## src/rtl/ym_fp_pkg.sv

```systemverilog
// ym_fp_pkg
// Shared constants and the floating-point to linear conversion used by the
// YM-style serial receiver. The serial word is {exp[2:0], mant[9:0]}.
// No ports (package).
package ym_fp_pkg;

   localparam int FP_W      = 13;
   localparam int MANT_W    = 10;
   localparam int EXP_W     = 3;
   localparam int MANT_BIAS = 512;

   typedef struct packed {
      logic signed [31:0] sample;
      logic               zero_exp;
   } fp_lin_t;

   // Mantissa is offset-binary around MANT_BIAS. Exponent 1..7 scales by
   // 2^(exp-1). Exponent 0 is not a legal code from the chip, so it decodes
   // to silence and is reported through zero_exp.
   function automatic fp_lin_t fp_to_lin(input logic [FP_W-1:0] word, input int out_w);
      fp_lin_t                   res;
      logic [EXP_W-1:0]          e;
      logic signed [MANT_W:0]    m;
      logic signed [31:0]        m_ext;
      e     = word[FP_W-1 -: EXP_W];
      m     = $signed({1'b0, word[MANT_W-1:0]}) - (MANT_W+1)'(MANT_BIAS);
      m_ext = 32'(m);
      res.zero_exp = (e == '0);
      if (e == '0)
         res.sample = '0;
      else
         res.sample = m_ext <<< (e - 3'd1);
      // Keep the result within out_w bits as a signed quantity.
      for (int b = 0; b < 32; b++)
         if (b >= out_w) res.sample[b] = res.sample[out_w-1];
      return res;
   endfunction

endpackage

```

## src/rtl/ym_fp_serial_mixer_if.sv

```systemverilog
// ym_fp_serial_mixer_if
// Bus bundle for the serial floating-point mixer.
//   Inputs to the mixer : BIT_EN, SH1, SH2, SDI[NUM_IN], IN_EN[NUM_IN], ERR_CLR
//   Outputs of the mixer: SMP_L/SMP_R (packed per lane), VALID_L/VALID_R,
//                         MIX_L/MIX_R, MIX_VALID_L/MIX_VALID_R, ERR[NUM_IN]
// master = stimulus side, slave = mixer side.
interface ym_fp_serial_mixer_if #(
   parameter int NUM_IN = 2,
   parameter int OUT_W  = 16
);
   logic                      BIT_EN;
   logic                      SH1;
   logic                      SH2;
   logic [NUM_IN-1:0]         SDI;
   logic [NUM_IN-1:0]         IN_EN;
   logic                      ERR_CLR;
   logic [NUM_IN*OUT_W-1:0]   SMP_L;
   logic [NUM_IN*OUT_W-1:0]   SMP_R;
   logic                      VALID_L;
   logic                      VALID_R;
   logic [OUT_W-1:0]          MIX_L;
   logic [OUT_W-1:0]          MIX_R;
   logic                      MIX_VALID_L;
   logic                      MIX_VALID_R;
   logic [NUM_IN-1:0]         ERR;

   modport master (
      output BIT_EN, SH1, SH2, SDI, IN_EN, ERR_CLR,
      input  SMP_L, SMP_R, VALID_L, VALID_R, MIX_L, MIX_R,
             MIX_VALID_L, MIX_VALID_R, ERR
   );

   modport slave (
      input  BIT_EN, SH1, SH2, SDI, IN_EN, ERR_CLR,
      output SMP_L, SMP_R, VALID_L, VALID_R, MIX_L, MIX_R,
             MIX_VALID_L, MIX_VALID_R, ERR
   );
endinterface

```

## src/rtl/ym_fp_lane.sv

```systemverilog
// ym_fp_lane
// One serial input lane: 13-bit LSB-first shift register, left/right slot
// latch with float-to-linear decode, and a sticky zero-exponent flag.
//   clk, rst        : clock, synchronous active-high reset
//   bit_en, sdi     : shift strobe and serial bit
//   fall_l, fall_r  : slot latch strobes (SH1/SH2 falling edges)
//   err_clr         : clears err
//   smp_l, smp_r    : decoded samples per slot
//   err             : sticky zero-exponent flag
module ym_fp_lane
   import ym_fp_pkg::*;
#(
   parameter int OUT_W = 16
) (
   input  logic                    clk,
   input  logic                    rst,
   input  logic                    bit_en,
   input  logic                    sdi,
   input  logic                    fall_l,
   input  logic                    fall_r,
   input  logic                    err_clr,
   output logic signed [OUT_W-1:0] smp_l,
   output logic signed [OUT_W-1:0] smp_r,
   output logic                    err
);

   logic [FP_W-1:0] sr;
   fp_lin_t         dec;

   // Decode uses the register value before this cycle's shift, so a bit
   // arriving together with the slot edge belongs to the next word.
   always_comb dec = fp_to_lin(sr, OUT_W);

   always_ff @(posedge clk) begin
      if (rst) begin
         sr    <= '0;
         smp_l <= '0;
         smp_r <= '0;
         err   <= 1'b0;
      end else begin
         if (bit_en) sr <= {sdi, sr[FP_W-1:1]};
         if (fall_l) smp_l <= OUT_W'(dec.sample);
         if (fall_r) smp_r <= OUT_W'(dec.sample);
         // A new bad word overrides a simultaneous clear.
         err <= ((fall_l | fall_r) & dec.zero_exp) | (err & ~err_clr);
      end
   end

endmodule

```

## src/rtl/ym_fp_serial_mixer.sv

```systemverilog
// ym_fp_serial_mixer
// N-lane receiver for YM2151/YM3012-style serial floating-point audio with
// per-side saturating mix of the enabled lanes.
//   CLK, RES : clock, synchronous active-high reset
//   bus      : ym_fp_serial_mixer_if.slave (serial inputs, framing, enables,
//              per-lane samples, mixes, valids, error flags)
// Latency: SH falling edge -> VALID 1 CLK -> MIX_VALID 1 CLK later.
module ym_fp_serial_mixer
   import ym_fp_pkg::*;
#(
   parameter int NUM_IN = 2,
   parameter int OUT_W  = 16
) (
   input  logic                   CLK,
   input  logic                   RES,
   ym_fp_serial_mixer_if.slave    bus
);

   localparam int SUM_W = OUT_W + $clog2(NUM_IN) + 1;
   localparam logic signed [SUM_W-1:0] SAT_MAX = {{(SUM_W-OUT_W+1){1'b0}}, {(OUT_W-1){1'b1}}};
   localparam logic signed [SUM_W-1:0] SAT_MIN = {{(SUM_W-OUT_W+1){1'b1}}, {(OUT_W-1){1'b0}}};

   function automatic logic signed [OUT_W-1:0] sat(input logic signed [SUM_W-1:0] v);
      if (v > SAT_MAX)
         return {1'b0, {(OUT_W-1){1'b1}}};
      else if (v < SAT_MIN)
         return {1'b1, {(OUT_W-1){1'b0}}};
      else
         return v[OUT_W-1:0];
   endfunction

   logic                      sh1_q, sh2_q;
   logic                      fall_l, fall_r;
   logic [NUM_IN*OUT_W-1:0]   smp_l_bus, smp_r_bus;
   logic [NUM_IN-1:0]         err_vec;
   logic                      vld_l_p1, vld_r_p1;
   logic                      vld_l_p2, vld_r_p2;
   logic signed [OUT_W-1:0]   mix_l_p2, mix_r_p2;
   logic signed [SUM_W-1:0]   sum_l, sum_r;

   assign fall_l = sh1_q & ~bus.SH1;
   assign fall_r = sh2_q & ~bus.SH2;

   // Stage p0 -> p1: lanes latch and decode on the slot edge
   for (genvar i = 0; i < NUM_IN; i++) begin : g_lane
      ym_fp_lane #(.OUT_W(OUT_W)) u_lane (
         .clk     (CLK),
         .rst     (RES),
         .bit_en  (bus.BIT_EN),
         .sdi     (bus.SDI[i]),
         .fall_l  (fall_l),
         .fall_r  (fall_r),
         .err_clr (bus.ERR_CLR),
         .smp_l   (smp_l_bus[i*OUT_W +: OUT_W]),
         .smp_r   (smp_r_bus[i*OUT_W +: OUT_W]),
         .err     (err_vec[i])
      );
   end

   always_comb begin
      sum_l = '0;
      sum_r = '0;
      for (int i = 0; i < NUM_IN; i++) begin
         if (bus.IN_EN[i]) begin
            sum_l = sum_l + SUM_W'($signed(smp_l_bus[i*OUT_W +: OUT_W]));
            sum_r = sum_r + SUM_W'($signed(smp_r_bus[i*OUT_W +: OUT_W]));
         end
      end
   end

   always_ff @(posedge CLK) begin
      if (RES) begin
         sh1_q    <= 1'b0;
         sh2_q    <= 1'b0;
         vld_l_p1 <= 1'b0;
         vld_r_p1 <= 1'b0;
         vld_l_p2 <= 1'b0;
         vld_r_p2 <= 1'b0;
         mix_l_p2 <= '0;
         mix_r_p2 <= '0;
      end else begin
         sh1_q    <= bus.SH1;
         sh2_q    <= bus.SH2;
         vld_l_p1 <= fall_l;
         vld_r_p1 <= fall_r;
         // Stage p1 -> p2: mix the freshly latched samples
         vld_l_p2 <= vld_l_p1;
         vld_r_p2 <= vld_r_p1;
         if (vld_l_p1) mix_l_p2 <= sat(sum_l);
         if (vld_r_p1) mix_r_p2 <= sat(sum_r);
      end
   end

   assign bus.SMP_L       = smp_l_bus;
   assign bus.SMP_R       = smp_r_bus;
   assign bus.VALID_L     = vld_l_p1;
   assign bus.VALID_R     = vld_r_p1;
   assign bus.MIX_L       = mix_l_p2;
   assign bus.MIX_R       = mix_r_p2;
   assign bus.MIX_VALID_L = vld_l_p2;
   assign bus.MIX_VALID_R = vld_r_p2;
   assign bus.ERR         = err_vec;

endmodule
```

## src/flat_wrapper.sv

```systemverilog
// flat-port wrapper written by rule: the top's interface ports become plain ports
module ym_fp_serial_mixer_flat import ym_fp_pkg::*;
#(
   parameter int NUM_IN = 2,
   parameter int OUT_W  = 16
)
  (CLK, RES, bus_BIT_EN, bus_SH1, bus_SH2, bus_SDI, bus_IN_EN, bus_ERR_CLR, bus_SMP_L, bus_SMP_R, bus_VALID_L, bus_VALID_R, bus_MIX_L, bus_MIX_R, bus_MIX_VALID_L, bus_MIX_VALID_R, bus_ERR);
  ym_fp_serial_mixer_if #(.NUM_IN(NUM_IN), .OUT_W(OUT_W)) bus_i ();
  input  logic CLK;
  input  logic RES;
  input wire logic [$bits(bus_i.BIT_EN)-1:0] bus_BIT_EN;
  input wire logic [$bits(bus_i.SH1)-1:0] bus_SH1;
  input wire logic [$bits(bus_i.SH2)-1:0] bus_SH2;
  input wire logic [$bits(bus_i.SDI)-1:0] bus_SDI;
  input wire logic [$bits(bus_i.IN_EN)-1:0] bus_IN_EN;
  input wire logic [$bits(bus_i.ERR_CLR)-1:0] bus_ERR_CLR;
  output wire logic [$bits(bus_i.SMP_L)-1:0] bus_SMP_L;
  output wire logic [$bits(bus_i.SMP_R)-1:0] bus_SMP_R;
  output wire logic [$bits(bus_i.VALID_L)-1:0] bus_VALID_L;
  output wire logic [$bits(bus_i.VALID_R)-1:0] bus_VALID_R;
  output wire logic [$bits(bus_i.MIX_L)-1:0] bus_MIX_L;
  output wire logic [$bits(bus_i.MIX_R)-1:0] bus_MIX_R;
  output wire logic [$bits(bus_i.MIX_VALID_L)-1:0] bus_MIX_VALID_L;
  output wire logic [$bits(bus_i.MIX_VALID_R)-1:0] bus_MIX_VALID_R;
  output wire logic [$bits(bus_i.ERR)-1:0] bus_ERR;
  assign bus_i.BIT_EN = bus_BIT_EN;
  assign bus_i.SH1 = bus_SH1;
  assign bus_i.SH2 = bus_SH2;
  assign bus_i.SDI = bus_SDI;
  assign bus_i.IN_EN = bus_IN_EN;
  assign bus_i.ERR_CLR = bus_ERR_CLR;
  assign bus_SMP_L = bus_i.SMP_L;
  assign bus_SMP_R = bus_i.SMP_R;
  assign bus_VALID_L = bus_i.VALID_L;
  assign bus_VALID_R = bus_i.VALID_R;
  assign bus_MIX_L = bus_i.MIX_L;
  assign bus_MIX_R = bus_i.MIX_R;
  assign bus_MIX_VALID_L = bus_i.MIX_VALID_L;
  assign bus_MIX_VALID_R = bus_i.MIX_VALID_R;
  assign bus_ERR = bus_i.ERR;
  ym_fp_serial_mixer #(.NUM_IN(NUM_IN), .OUT_W(OUT_W)) u_core (.CLK(CLK), .RES(RES), .bus(bus_i));
endmodule
```

## config.mk

```make
export PLATFORM = asap7
export DESIGN_NAME = ym_fp_serial_mixer_flat
export DESIGN_NICKNAME = d
export VERILOG_FILES = /design/src/rtl/ym_fp_pkg.sv /design/src/rtl/ym_fp_serial_mixer_if.sv /design/src/rtl/ym_fp_lane.sv /design/src/rtl/ym_fp_serial_mixer.sv /design/src/flat_wrapper.sv
export SDC_FILE = /design/constraint.sdc
export NUM_CORES = 1
export LEC_CHECK = 0
export ABC_AREA = 1
export BUFFER_PORTS_ARGS = -buffer_cell BUFx2_ASAP7_75t_R
export CAP_MARGIN = 20
export CORE_MARGIN = 1
export CORE_UTILIZATION = 36
export CORNER = BC
export DETAILED_ROUTE_END_ITERATION = 8
export PLACE_DENSITY = 0.53
export SLEW_MARGIN = 20
export SYNTH_ARGS = -nofsm -noshare
export SYNTH_HDL_FRONTEND = slang
export SYNTH_HIERARCHICAL = 1
export SYNTH_MINIMUM_KEEP_SIZE = 0
export SYNTH_SLANG_ARGS = --single-unit
export TNS_END_PERCENT = 10
```

## constraint.sdc

```tcl
# times in ps, capacitances in fF
create_clock -name CLK -period 1060 [get_ports CLK]
set_input_delay 106 -clock CLK [delete_from_list [all_inputs] [get_ports CLK]]
set_output_delay 106 -clock CLK [all_outputs]
set_load 0.5 [all_outputs]
```

==> impl_metrics.tcl, run 1 <==
set metrics [dict create \
    final_wl_um 3010 \
    critPathArrivalTime_ps 476 \
    row_count 70 \
    status "completed" \
    design_area_um2 146 \
    critPathRequiredTime_ps 1105 \
    place_hpwl_um 2420 \
    postSynthNetCount 1176 \
    antenna_cells 0 \
    die-area_um2 451 \
    final.hold.worst_slack_ps 41.5 \
    yosys.area.top_type "DFFHQNx1" \
    vias_in_the_first_global_route 8543 \
    globalRouteTotalUtil_pct 8.14 \
    p_switching_w 0.000163 \
    die_height_um 21.2 \
    design.portCount 112 \
    grt_setup_unrepaired "false" \
    power-per-cell-area_mw_per_mm2 3630 \
    ctsResizeCount 0 \
    path_max_fanout 28 \
    placed_cell_area_um2 140 \
    worst_reg2reg_path_length_in_cells 15 \
    vias 9466 \
    pwr-share-clk_pct 39.9 \
    power.leakage_nw 92.1 \
    ctsHtreeMaxLevel 4 \
    ctsLongestPathBuffers 2 \
    vdd_ir_drop_max_uv 1290 \
    final.setup.tns_ps 0 \
    initial_core_util_pct 36.8 \
    share_seq_of_total_power_pct 38.8 \
    min_path_cells 1 \
    pin_slew_with_the_least_headroom_to_its_limit_ps 163 \
    fillCellCount 1921 \
    final_net_count 1246 \
    ys_dominant_reg_cell "DFFHQNx1" \
    skew_ps 4.55 \
    via_per_inst 6.83 \
    instances_no_fill 1386 \
    drtPass1Iterations 3 \
    ant_nets 0 \
    post_synth_num_cell_types 38 \
    dieWidth_um 21.2 \
    min_period_over_period_pct 40.7 \
    place.gp.congestion 0.575 \
    yosysWarnings 35 \
    dr.first_iter.drc_count 181 \
    hold_class "reg2reg" \
    cts_setup_buffers 0 \
    worst-setup-path-type "in2reg" \
    timing.final.crit_period_ps 431 \
    syn_area_um2 133 \
    core_area_um2 362 \
    total_count_of_max_transition_violations_in_the_final_report 0 \
    post-synth-top-area-fraction_pct 28.4 \
    finalSetupViolCount 0 \
    clock-root-buffer "BUFx4" \
    port-buffer-count 111 \
    worst_setup_hold_path_clk_slew_ps 12 \
    internal_power_w 0.000366 \
    drive_above_1_share_pct 25.9 \
    flow.area_growth_from_synthesis_pct 9.32 \
    finalHoldViolCount 0 \
    grt_overflow 0 \
    netSwitchingFraction_pct 30.8 \
    cp-end-kind "register" \
    cts_tree "done" \
    ys_async_sr_fraction_pct 0 \
    netlist_top_cells_area "DFFHQNx1 (28%), AOI21x1 (15%), OAI21x1 (8.1%), INVx1 (6.9%), AO21x1 (6.5%)" \
    clkLatencyLatePin_ps 63 \
    highest_clock_rate_mhz 2320 \
    worst_setup_path_start_kind "input pin" \
    dp_cells 1354 \
    maxSlewHeadroom_pct 49.0 \
    combinationalPowerShare_pct 21.3 \
    grt_pass1_wl_um 4680 \
    syn_avg_cell_area_um2 0.115 \
    yosysSeqAreaShare_pct 28.4 \
    syn-instance-count 1163 \
    routed_len_inst_um 2.17 \
    reported_max_cap_violation_count 0 \
    yosys_register_bits 130 \
    tritoncts.num_buffers 17 \
    grt_start_max_net_pins 67 \
    numClockSinks 130 \
    holdBufCountCts 0 \
    route.detailed.drc 0 \
]
cell families after synthesis:
group	share of synthesized area [%]
adder cells (fa/ha/maj)	1.25
AO/OA/AOI/OAI	35.8
flip-flops	28.4
XOR/XNOR	4.10
buffers and inverters	11.1
AND/OR/NAND/NOR	19.3
critical path, cell delays in order:
cell and delay (ps):
BUFx2 29, NAND2x1 35, XOR2x2 33, AOI21x1 12, OAI21x1 15, AOI21x1 15
OAI21x1 13, AOI211x1 12, OA21x2 21, FAx1 41, OR3x1 57, INVx1 18
AO21x1 19, AO21x1 17, AOI221x1 11
synthesized netlist by cell type, types with 3 or more instances:
master and instances:
AOI21x1 167, BUFx2 47, DFFHQNx1 130, OAI21x1 93, AOI221x1 6, MAJx2 8, AND3x1 25, NAND3x1 4
NOR2x1 96, NAND2x2 6, BUFx6f 7, AO21x1 99, INVx1 209, XNOR2x2 9, AND2x2 49, FAx1 3
BUFx3 8, OA211x2 24, AND2x4 3, INVx2 3, XOR2x2 24, OR2x2 5, OA21x2 41, NAND2x1 78
OR4x1 3
final cells by class:
| type | count | area (µm²) | area share, % |
|---|---|---|---|
| tap | 140 | 4.08 | 2.80 |
| sequential | 130 | 37.9 | 26.0 |
| multi-input combinational | 757 | 80.6 | 55.3 |
| clock buffer | 24 | 4.65 | 3.19 |
| inverter | 212 | 9.32 | 6.39 |
| clock inverter | 8 | 0.773 | 0.530 |
| timing repair buffer | 115 | 8.44 | 5.79 |
power groups by stage:
stage | Combinational, W | Clock (W) | Sequential (W)
2_1_floorplan | 0.0000992 | 0 | 0.000209
5_1_grt | 0.000119 | 0.000220 | 0.000206
6_report | 0.000113 | 0.000211 | 0.000206
3_5_place_dp | 0.000113 | 0 | 0.000211
4_1_cts | 0.000114 | 0.000213 | 0.000206
3_3_place_gp | 0.000113 | 0 | 0.000211
path summary, 6_finish.rpt:
| check | from | end | slack (ps) |
|---|---|---|---|
| setup / recovery | bus_IN_EN[0] | u_core/bus.MIX_L[4]$_SDFFE_PP0P_ | 629 |
| hold reg to reg | u_core/bus.MIX_L[2]$_SDFFE_PP0P_ | u_core/bus.MIX_L[2]$_SDFFE_PP0P_ | 41 |
| hold / removal | u_core/bus.MIX_L[2]$_SDFFE_PP0P_ | u_core/bus.MIX_L[2]$_SDFFE_PP0P_ | 41 |
| setup reg to reg | u_core/g_lane[0].u_lane/smp_l[4]$_SDFFE_PP0P_ | u_core/bus.MIX_L[4]$_SDFFE_PP0P_ | 680 |
layer usage:
metal | routed length (µm) | up-vias | track usage (%)
M1 | - | 3883 | -
M4 | 137 | 78 | 1.63
M3 | 1430 | 339 | 15.6
M7 | 0 | - | 0
M6 | 0 | 0 | 0
M5 | 64 | 0 | 1.82
M2 | 1380 | 5166 | 20.6
metrics by stage:
step,worst slack [ps],utilization [%],total power [W]
3_3_place_gp,573,38.7,0.000324
3_5_place_dp,565,38.7,0.000325
2_1_floorplan,623,-,0.000308
5_1_grt,613,40.2,0.000545
6_report,629,40.2,0.000529
4_1_cts,633,40.2,0.000533
flip-flops by register name (all words and copies together) (netlist names), 2 cells and up:
| name | cells |
|---|---|
| u_core/bus.MIX_L | 16 |
| u_core/bus.MIX_R | 16 |
| u_core/g_lane.u_lane/err | 2 |
| u_core/g_lane.u_lane/smp_l | 32 |
| u_core/g_lane.u_lane/smp_r | 32 |
| u_core/g_lane.u_lane/sr | 26 |
cells in the final DEF, fill, tap and decap left out, drive strengths merged:
cell type  synthesis  final
INV              212    220
AOI21            167    167
BUF               64    139
DFFHQN           130    130
AO21              99     99
NOR2              97     97
OAI21             93     93
NAND2             84     84
AND2              52     52
OA21              41     41
AND3              26     26
XOR2              25     25
OA211             24     24
XNOR2              9      9
MAJ                8      8
AOI221             6      6
OR2                6      6
NAND3              5      5
OR4                3      3
FA                 3      3
OR3                2      2
OAI22              2      2
AND4               2      2
AOI211             1      1
NOR3               1      1
AO32               1      1
(Power assumes the default switching activity.)
==> run 2: changes to the inputs <==
==> constraint.sdc (replaced) <==
# times in ps, capacitances in fF
create_clock -name CLK -period 420 [get_ports CLK]
set_input_delay 42 -clock CLK [delete_from_list [all_inputs] [get_ports CLK]]
set_output_delay 42 -clock CLK [all_outputs]
set_load 0.5 [all_outputs]
==> impl_metrics.tcl, run 2 (synthesis gave the netlist of run 1 again) <==
set metrics [dict create \
    status "completed" \
    worst_reg2reg_path_length_in_cells 15 \
    multi_input_area_um2 80.6 \
    worst-setup-path-type "reg2reg" \
    maxSlewHeadroom_pct 46.3 \
    power_w 0.00143 \
    share_seq_of_total_power_pct 36.3 \
    min_path_cells 3 \
    critPathRequiredTime_ps 475 \
    layout.cells.most_common "INVx1" \
    ant_nets 0 \
    place_hpwl_um 2440 \
    final_net_count 1255 \
    power-per-cell-area_mw_per_mm2 9690 \
    finalSetupViolCount 0 \
    clock-root-buffer "BUFx4" \
    ctsHtreeMaxLevel 4 \
    dp_cells 1358 \
    design.portCount 112 \
    initial_core_util_pct 36.8 \
    cp_top_family "simple AND/OR/NAND/NOR gates" \
    path_max_fanout 9 \
    internal_power_w 0.00102 \
    instances_no_fill 1395 \
    ctsLongestPathBuffers 2 \
    critical_path_buf_inv_count 2 \
    vias_in_the_first_global_route 8560 \
    drtPass1Iterations 4 \
    clkLatencyLatePin_ps 63 \
    core_area_um2 362 \
    grt_start_max_net_pins 53 \
    pre_cts_ws_ps 16.2 \
    final.setup.tns_ps 0 \
    dieWidth_um 21.2 \
    port-buffer-count 111 \
    final_core_area_utilization_pct 40.8 \
    cp.depth 15 \
    total_count_of_max_transition_violations_in_the_final_report 0 \
    tritoncts.num_buffers 17 \
    cts_tree "done" \
    worst_setup_hold_path_clk_slew_ps 12 \
    grt_setup_unrepaired "false" \
    power.leakage_nw 93.9 \
    combinationalPowerShare_pct 19.9 \
    routed_len_inst_um 2.17 \
    grt_pass1_wl_um 4700 \
    finalHoldViolCount 0 \
    drive_above_1_share_pct 26.5 \
    highest_clock_rate_mhz 2800 \
    row_count 70 \
    worst_setup_path_start_kind "register" \
    fillCellCount 1907 \
    pin_slew_with_the_least_headroom_to_its_limit_ps 172 \
    critical-path-max-stage-delay_ps 43 \
    route.detailed.drc 0 \
    die_height_um 21.2 \
    via_per_inst 6.82 \
    globalRouteTotalUtil_pct 8.18 \
    flow.area_growth_from_synthesis_pct 10.7 \
    reported_max_cap_violation_count 0 \
    antenna_cells 0 \
    dr.first_iter.drc_count 181 \
    netSwitchingFraction_pct 28.5 \
    seqCellArea_um2 37.9 \
    vias 9513 \
    timing.final.crit_period_ps 358 \
    skew_ps 3.65 \
    critical_path.cell_chain "INVx1 > AND2x2 > NOR2x1 > NOR2x1 > NAND2x1 > OR4x1 > OAI21x1 > AOI211x1 > OA21x2 > FAx1 > OR3x1 > BUFx3 > OAI21x1 > AO21x1 > AOI221x1" \
    min_period_over_period_pct 85.1 \
    final_wl_um 3030 \
    top_regs "u_core/g_lane.u_lane/smp_l x32, u_core/g_lane.u_lane/smp_r x32, u_core/g_lane.u_lane/sr x26" \
    p_switching_w 0.000409 \
    layout_common_cells "INVx1 (209), AOI21x1 (167), DFFHQNx1 (130)" \
    critPathArrivalTime_ps 412 \
    vdd_ir_drop_max_uv 3410 \
    hold_class "in2reg" \
    numClockSinks 130 \
    timing.final.ws_setup_ps 62.4 \
    cp_slowest_cell "FAx1" \
    pwr-share-clk_pct 43.8 \
    cp-end-kind "register" \
    die-area_um2 451 \
    grt_overflow 0 \
    place.gp.congestion 0.581 \
]
run 2: routing by layer:
metal	vias up	global-route usage (%)	routed length, µm
M2	5182	20.5	1390
M4	74	1.93	152
M7	-	0	0
M6	0	0	0
M1	3900	-	-
M5	0	1.68	54
M3	357	15.7	1440
run 2: timing repair:
action | in CTS | in global routing
hold buffers | 5 | 0
gates resized for setup | 0 | 0
hold endpoints to repair | 7 | 0
setup buffers | 0 | 0
endpoints found under the setup margin | 0 | 0
run 2: worst paths after layout:
kind,start,endpoint,slack (ps)
hold / removal,bus_SDI[0],u_core/g_lane[0].u_lane/sr[12]$_SDFFE_PP0P_,5
hold reg to reg,u_core/bus.VALID_R$_SDFF_PP0_,u_core/bus.MIX_VALID_R$_SDFF_PP0_,41
setup / recovery,u_core/g_lane[0].u_lane/smp_l[7]$_SDFFE_PP0P_,u_core/bus.MIX_L[6]$_SDFFE_PP0P_,62
setup reg to reg,u_core/g_lane[0].u_lane/smp_l[7]$_SDFFE_PP0P_,u_core/bus.MIX_L[6]$_SDFFE_PP0P_,62
run 2: worst min-delay path, delay by kind of cell:
family,cells,cell delay (ps)
buf+inv,2,22
compound gates,1,15
run 2: cell type report:
class	instances	share of cell area, %
repair buffers	124	6.24
well taps	140	2.76
flip-flops and latches	130	25.7
clock buffers	26	4.07
multi-input cells	757	54.6
inverters	212	6.31
clock inverters	6	0.355
run 2: through the flow:
| step | hold WS, ps | instance area [µm²] |
|---|---|---|
| global route | 0.817 | 148 |
| detailed placement | 41.1 | 141 |
| finish | 5.18 | 148 |
| global placement | 41.4 | 141 |
| floorplan | 39.6 | 133 |
| CTS | 1.78 | 148 |
run 2: power groups by stage:
stage	logic, W	registers, W	clock network (W)
CTS	0.000287	0.000520	0.000634
global placement	0.000286	0.000533	0
global route	0.000300	0.000521	0.000649
detailed placement	0.000286	0.000533	0
finish	0.000285	0.000519	0.000627
floorplan	0.000250	0.000526	0
==> run 3: changes to the inputs <==
--- a/config.mk
+++ b/config.mk
@@ -9,10 +9,10 @@
 export BUFFER_PORTS_ARGS = -buffer_cell BUFx2_ASAP7_75t_R
 export CAP_MARGIN = 20
 export CORE_MARGIN = 1
-export CORE_UTILIZATION = 36
+export CORE_UTILIZATION = 43
 export CORNER = BC
 export DETAILED_ROUTE_END_ITERATION = 8
-export PLACE_DENSITY = 0.53
+export PLACE_DENSITY = 0.61
 export SLEW_MARGIN = 20
 export SYNTH_ARGS = -nofsm -noshare
 export SYNTH_HDL_FRONTEND = slang
==> impl_metrics.tcl, run 3 (synthesis gave the netlist of run 1 again) <==
set metrics [dict create \
    clkLatencyLatePin_ps 62 \
    layout.cells.most_common "INVx1" \
    final_wl_um 2830 \
    layout_common_cells "INVx1 (209), AOI21x1 (167), DFFHQNx1 (130)" \
    flow.area_growth_from_synthesis_pct 10.2 \
    final_net_count 1254 \
    drive_above_1_share_pct 26.4 \
    ctsHtreeMaxLevel 4 \
    grt_setup_unrepaired "false" \
    grt_start_max_net_pins 67 \
    skew_ps 4.19 \
    via_per_inst 6.79 \
    pin_slew_with_the_least_headroom_to_its_limit_ps 159 \
    ant_nets 0 \
    place_hpwl_um 2280 \
    worst_setup_hold_path_clk_slew_ps 12 \
    power.leakage_nw 93.6 \
    final.setup.tns_ps 0 \
    dr.first_iter.drc_count 140 \
    status "completed" \
    die-area_um2 385 \
    vias 9383 \
    design.portCount 112 \
    numClockSinks 130 \
    critPathRequiredTime_ps 473 \
    min_period_over_period_pct 84.0 \
    hold_class "in2reg" \
    antenna_cells 0 \
    dieWidth_um 19.6 \
    ctsLongestPathBuffers 2 \
    grt_overflow 0 \
    critPathArrivalTime_ps 406 \
    vias_in_the_first_global_route 8489 \
    port-buffer-count 111 \
    reported_max_cap_violation_count 0 \
    maxSlewHeadroom_pct 50.3 \
    timing.final.crit_period_ps 353 \
    highest_clock_rate_mhz 2830 \
    drtPass1Iterations 4 \
    route.detailed.drc 0 \
    cp-end-kind "register" \
    final_core_area_utilization_pct 48.5 \
    total_count_of_max_transition_violations_in_the_final_report 0 \
    holdBufCountCts 5 \
    clock-root-buffer "BUFx4" \
    finalHoldViolCount 0 \
    finalSetupViolCount 0 \
    place.gp.congestion 0.579 \
    ctsResizeCount 0 \
    routed_len_inst_um 2.05 \
    design_area_um2 147 \
    cts_tree "done" \
    worst_setup_path_start_kind "register" \
    placed_cell_area_um2 140 \
    globalRouteTotalUtil_pct 9.01 \
    power-per-cell-area_mw_per_mm2 9640 \
    path_max_fanout 9 \
    die_height_um 19.6 \
    tritoncts.num_buffers 17 \
    initial_core_util_pct 44.0 \
    grt_pass1_wl_um 4460 \
    vdd_ir_drop_max_uv 3230 \
    cts_setup_buffers 0 \
    row_count 64 \
    top_regs "u_core/g_lane.u_lane/smp_l x32, u_core/g_lane.u_lane/smp_r x32, u_core/g_lane.u_lane/sr x26" \
    worst-setup-path-type "reg2reg" \
    core_area_um2 303 \
]
[run 3: cell types whose count changed in the layout (fill, tap and decap cells not counted)]
cell,previous run,this run
BUFx4f,1,2
BUFx2,117,116
BUFx24,4,3
INVx5,3,2
BUFx6f,1,0
BUFx12,3,4
INVx6,0,1
[run 3: per-stage QoR]
stage	hold slack [ps]	cells	setup slack [ps]	power (W)
2_1_floorplan	39.6	1163	46.9	0.000777
4_1_cts	3.98	1382	66.5	0.00142
3_5_place_dp	41.5	1345	27.1	0.000818
3_3_place_gp	41.3	1345	33.0	0.000817
6_report	5.29	1382	67.1	0.00142
5_1_grt	2.56	1382	51.0	0.00145
[run 3: cell type report]
type,instances,area (µm²)
clock buffer,26,5.85
timing repair buffer,123,9.07
fill,1671,156
inverter,212,9.32
multi-input combinational,757,80.6
tap,128,3.73
clock inverter,6,0.539
sequential,130,37.9
[run 3: critical path, stage by stage, from the launching register on]
cell	delay (ps)
DFFHQNx1	39
INVx1	17
AND2x2	23
NOR2x1	10
NOR2x1	15
NAND2x1	14
OR4x1	28
OAI21x1	16
AOI211x1	14
OA21x2	21
FAx1	42
OR3x1	40
BUFx3	29
OAI21x1	8
AO21x1	16
AOI221x1	11
[run 3: worst paths after layout]
path                                                               startpoint                                end  slack, ps  cells after the start
worst min register to register                  u_core/bus.VALID_R$_SDFF_PP0_  u_core/bus.MIX_VALID_R$_SDFF_PP0_         39                      1
worst max-delay path            u_core/g_lane[0].u_lane/smp_l[7]$_SDFFE_PP0P_   u_core/bus.MIX_L[5]$_SDFFE_PP0P_         67                     15
worst min-delay path                                                  bus_SH2            u_core/sh2_q$_SDFF_PP0_          5                      3
worst max register to register  u_core/g_lane[0].u_lane/smp_l[7]$_SDFFE_PP0P_   u_core/bus.MIX_L[5]$_SDFFE_PP0P_         67                     15
[run 3: routing by layer]
layer  track usage [%]  part of all wire (%)  vias up  wire length (µm)
M1                   -                     -     3898                 -
M2                23.0                    45     5068              1280
M3                17.4                    48      345              1350
M4                1.99                   5.5       72               157
M5                1.37                   1.7        0                49
M6                   0                     0        0                 0
M7                   0                     0        -                 0
[run 3: where the power goes]
| part | leakage [nW] | internal [W] | switching [W] |
|---|---|---|---|
| combinational | 66.4 | 0.000108 | 0.000176 |
| sequential | 21.2 | 0.000497 | 0.0000219 |
| clock | 6.07 | 0.000403 | 0.000209 |
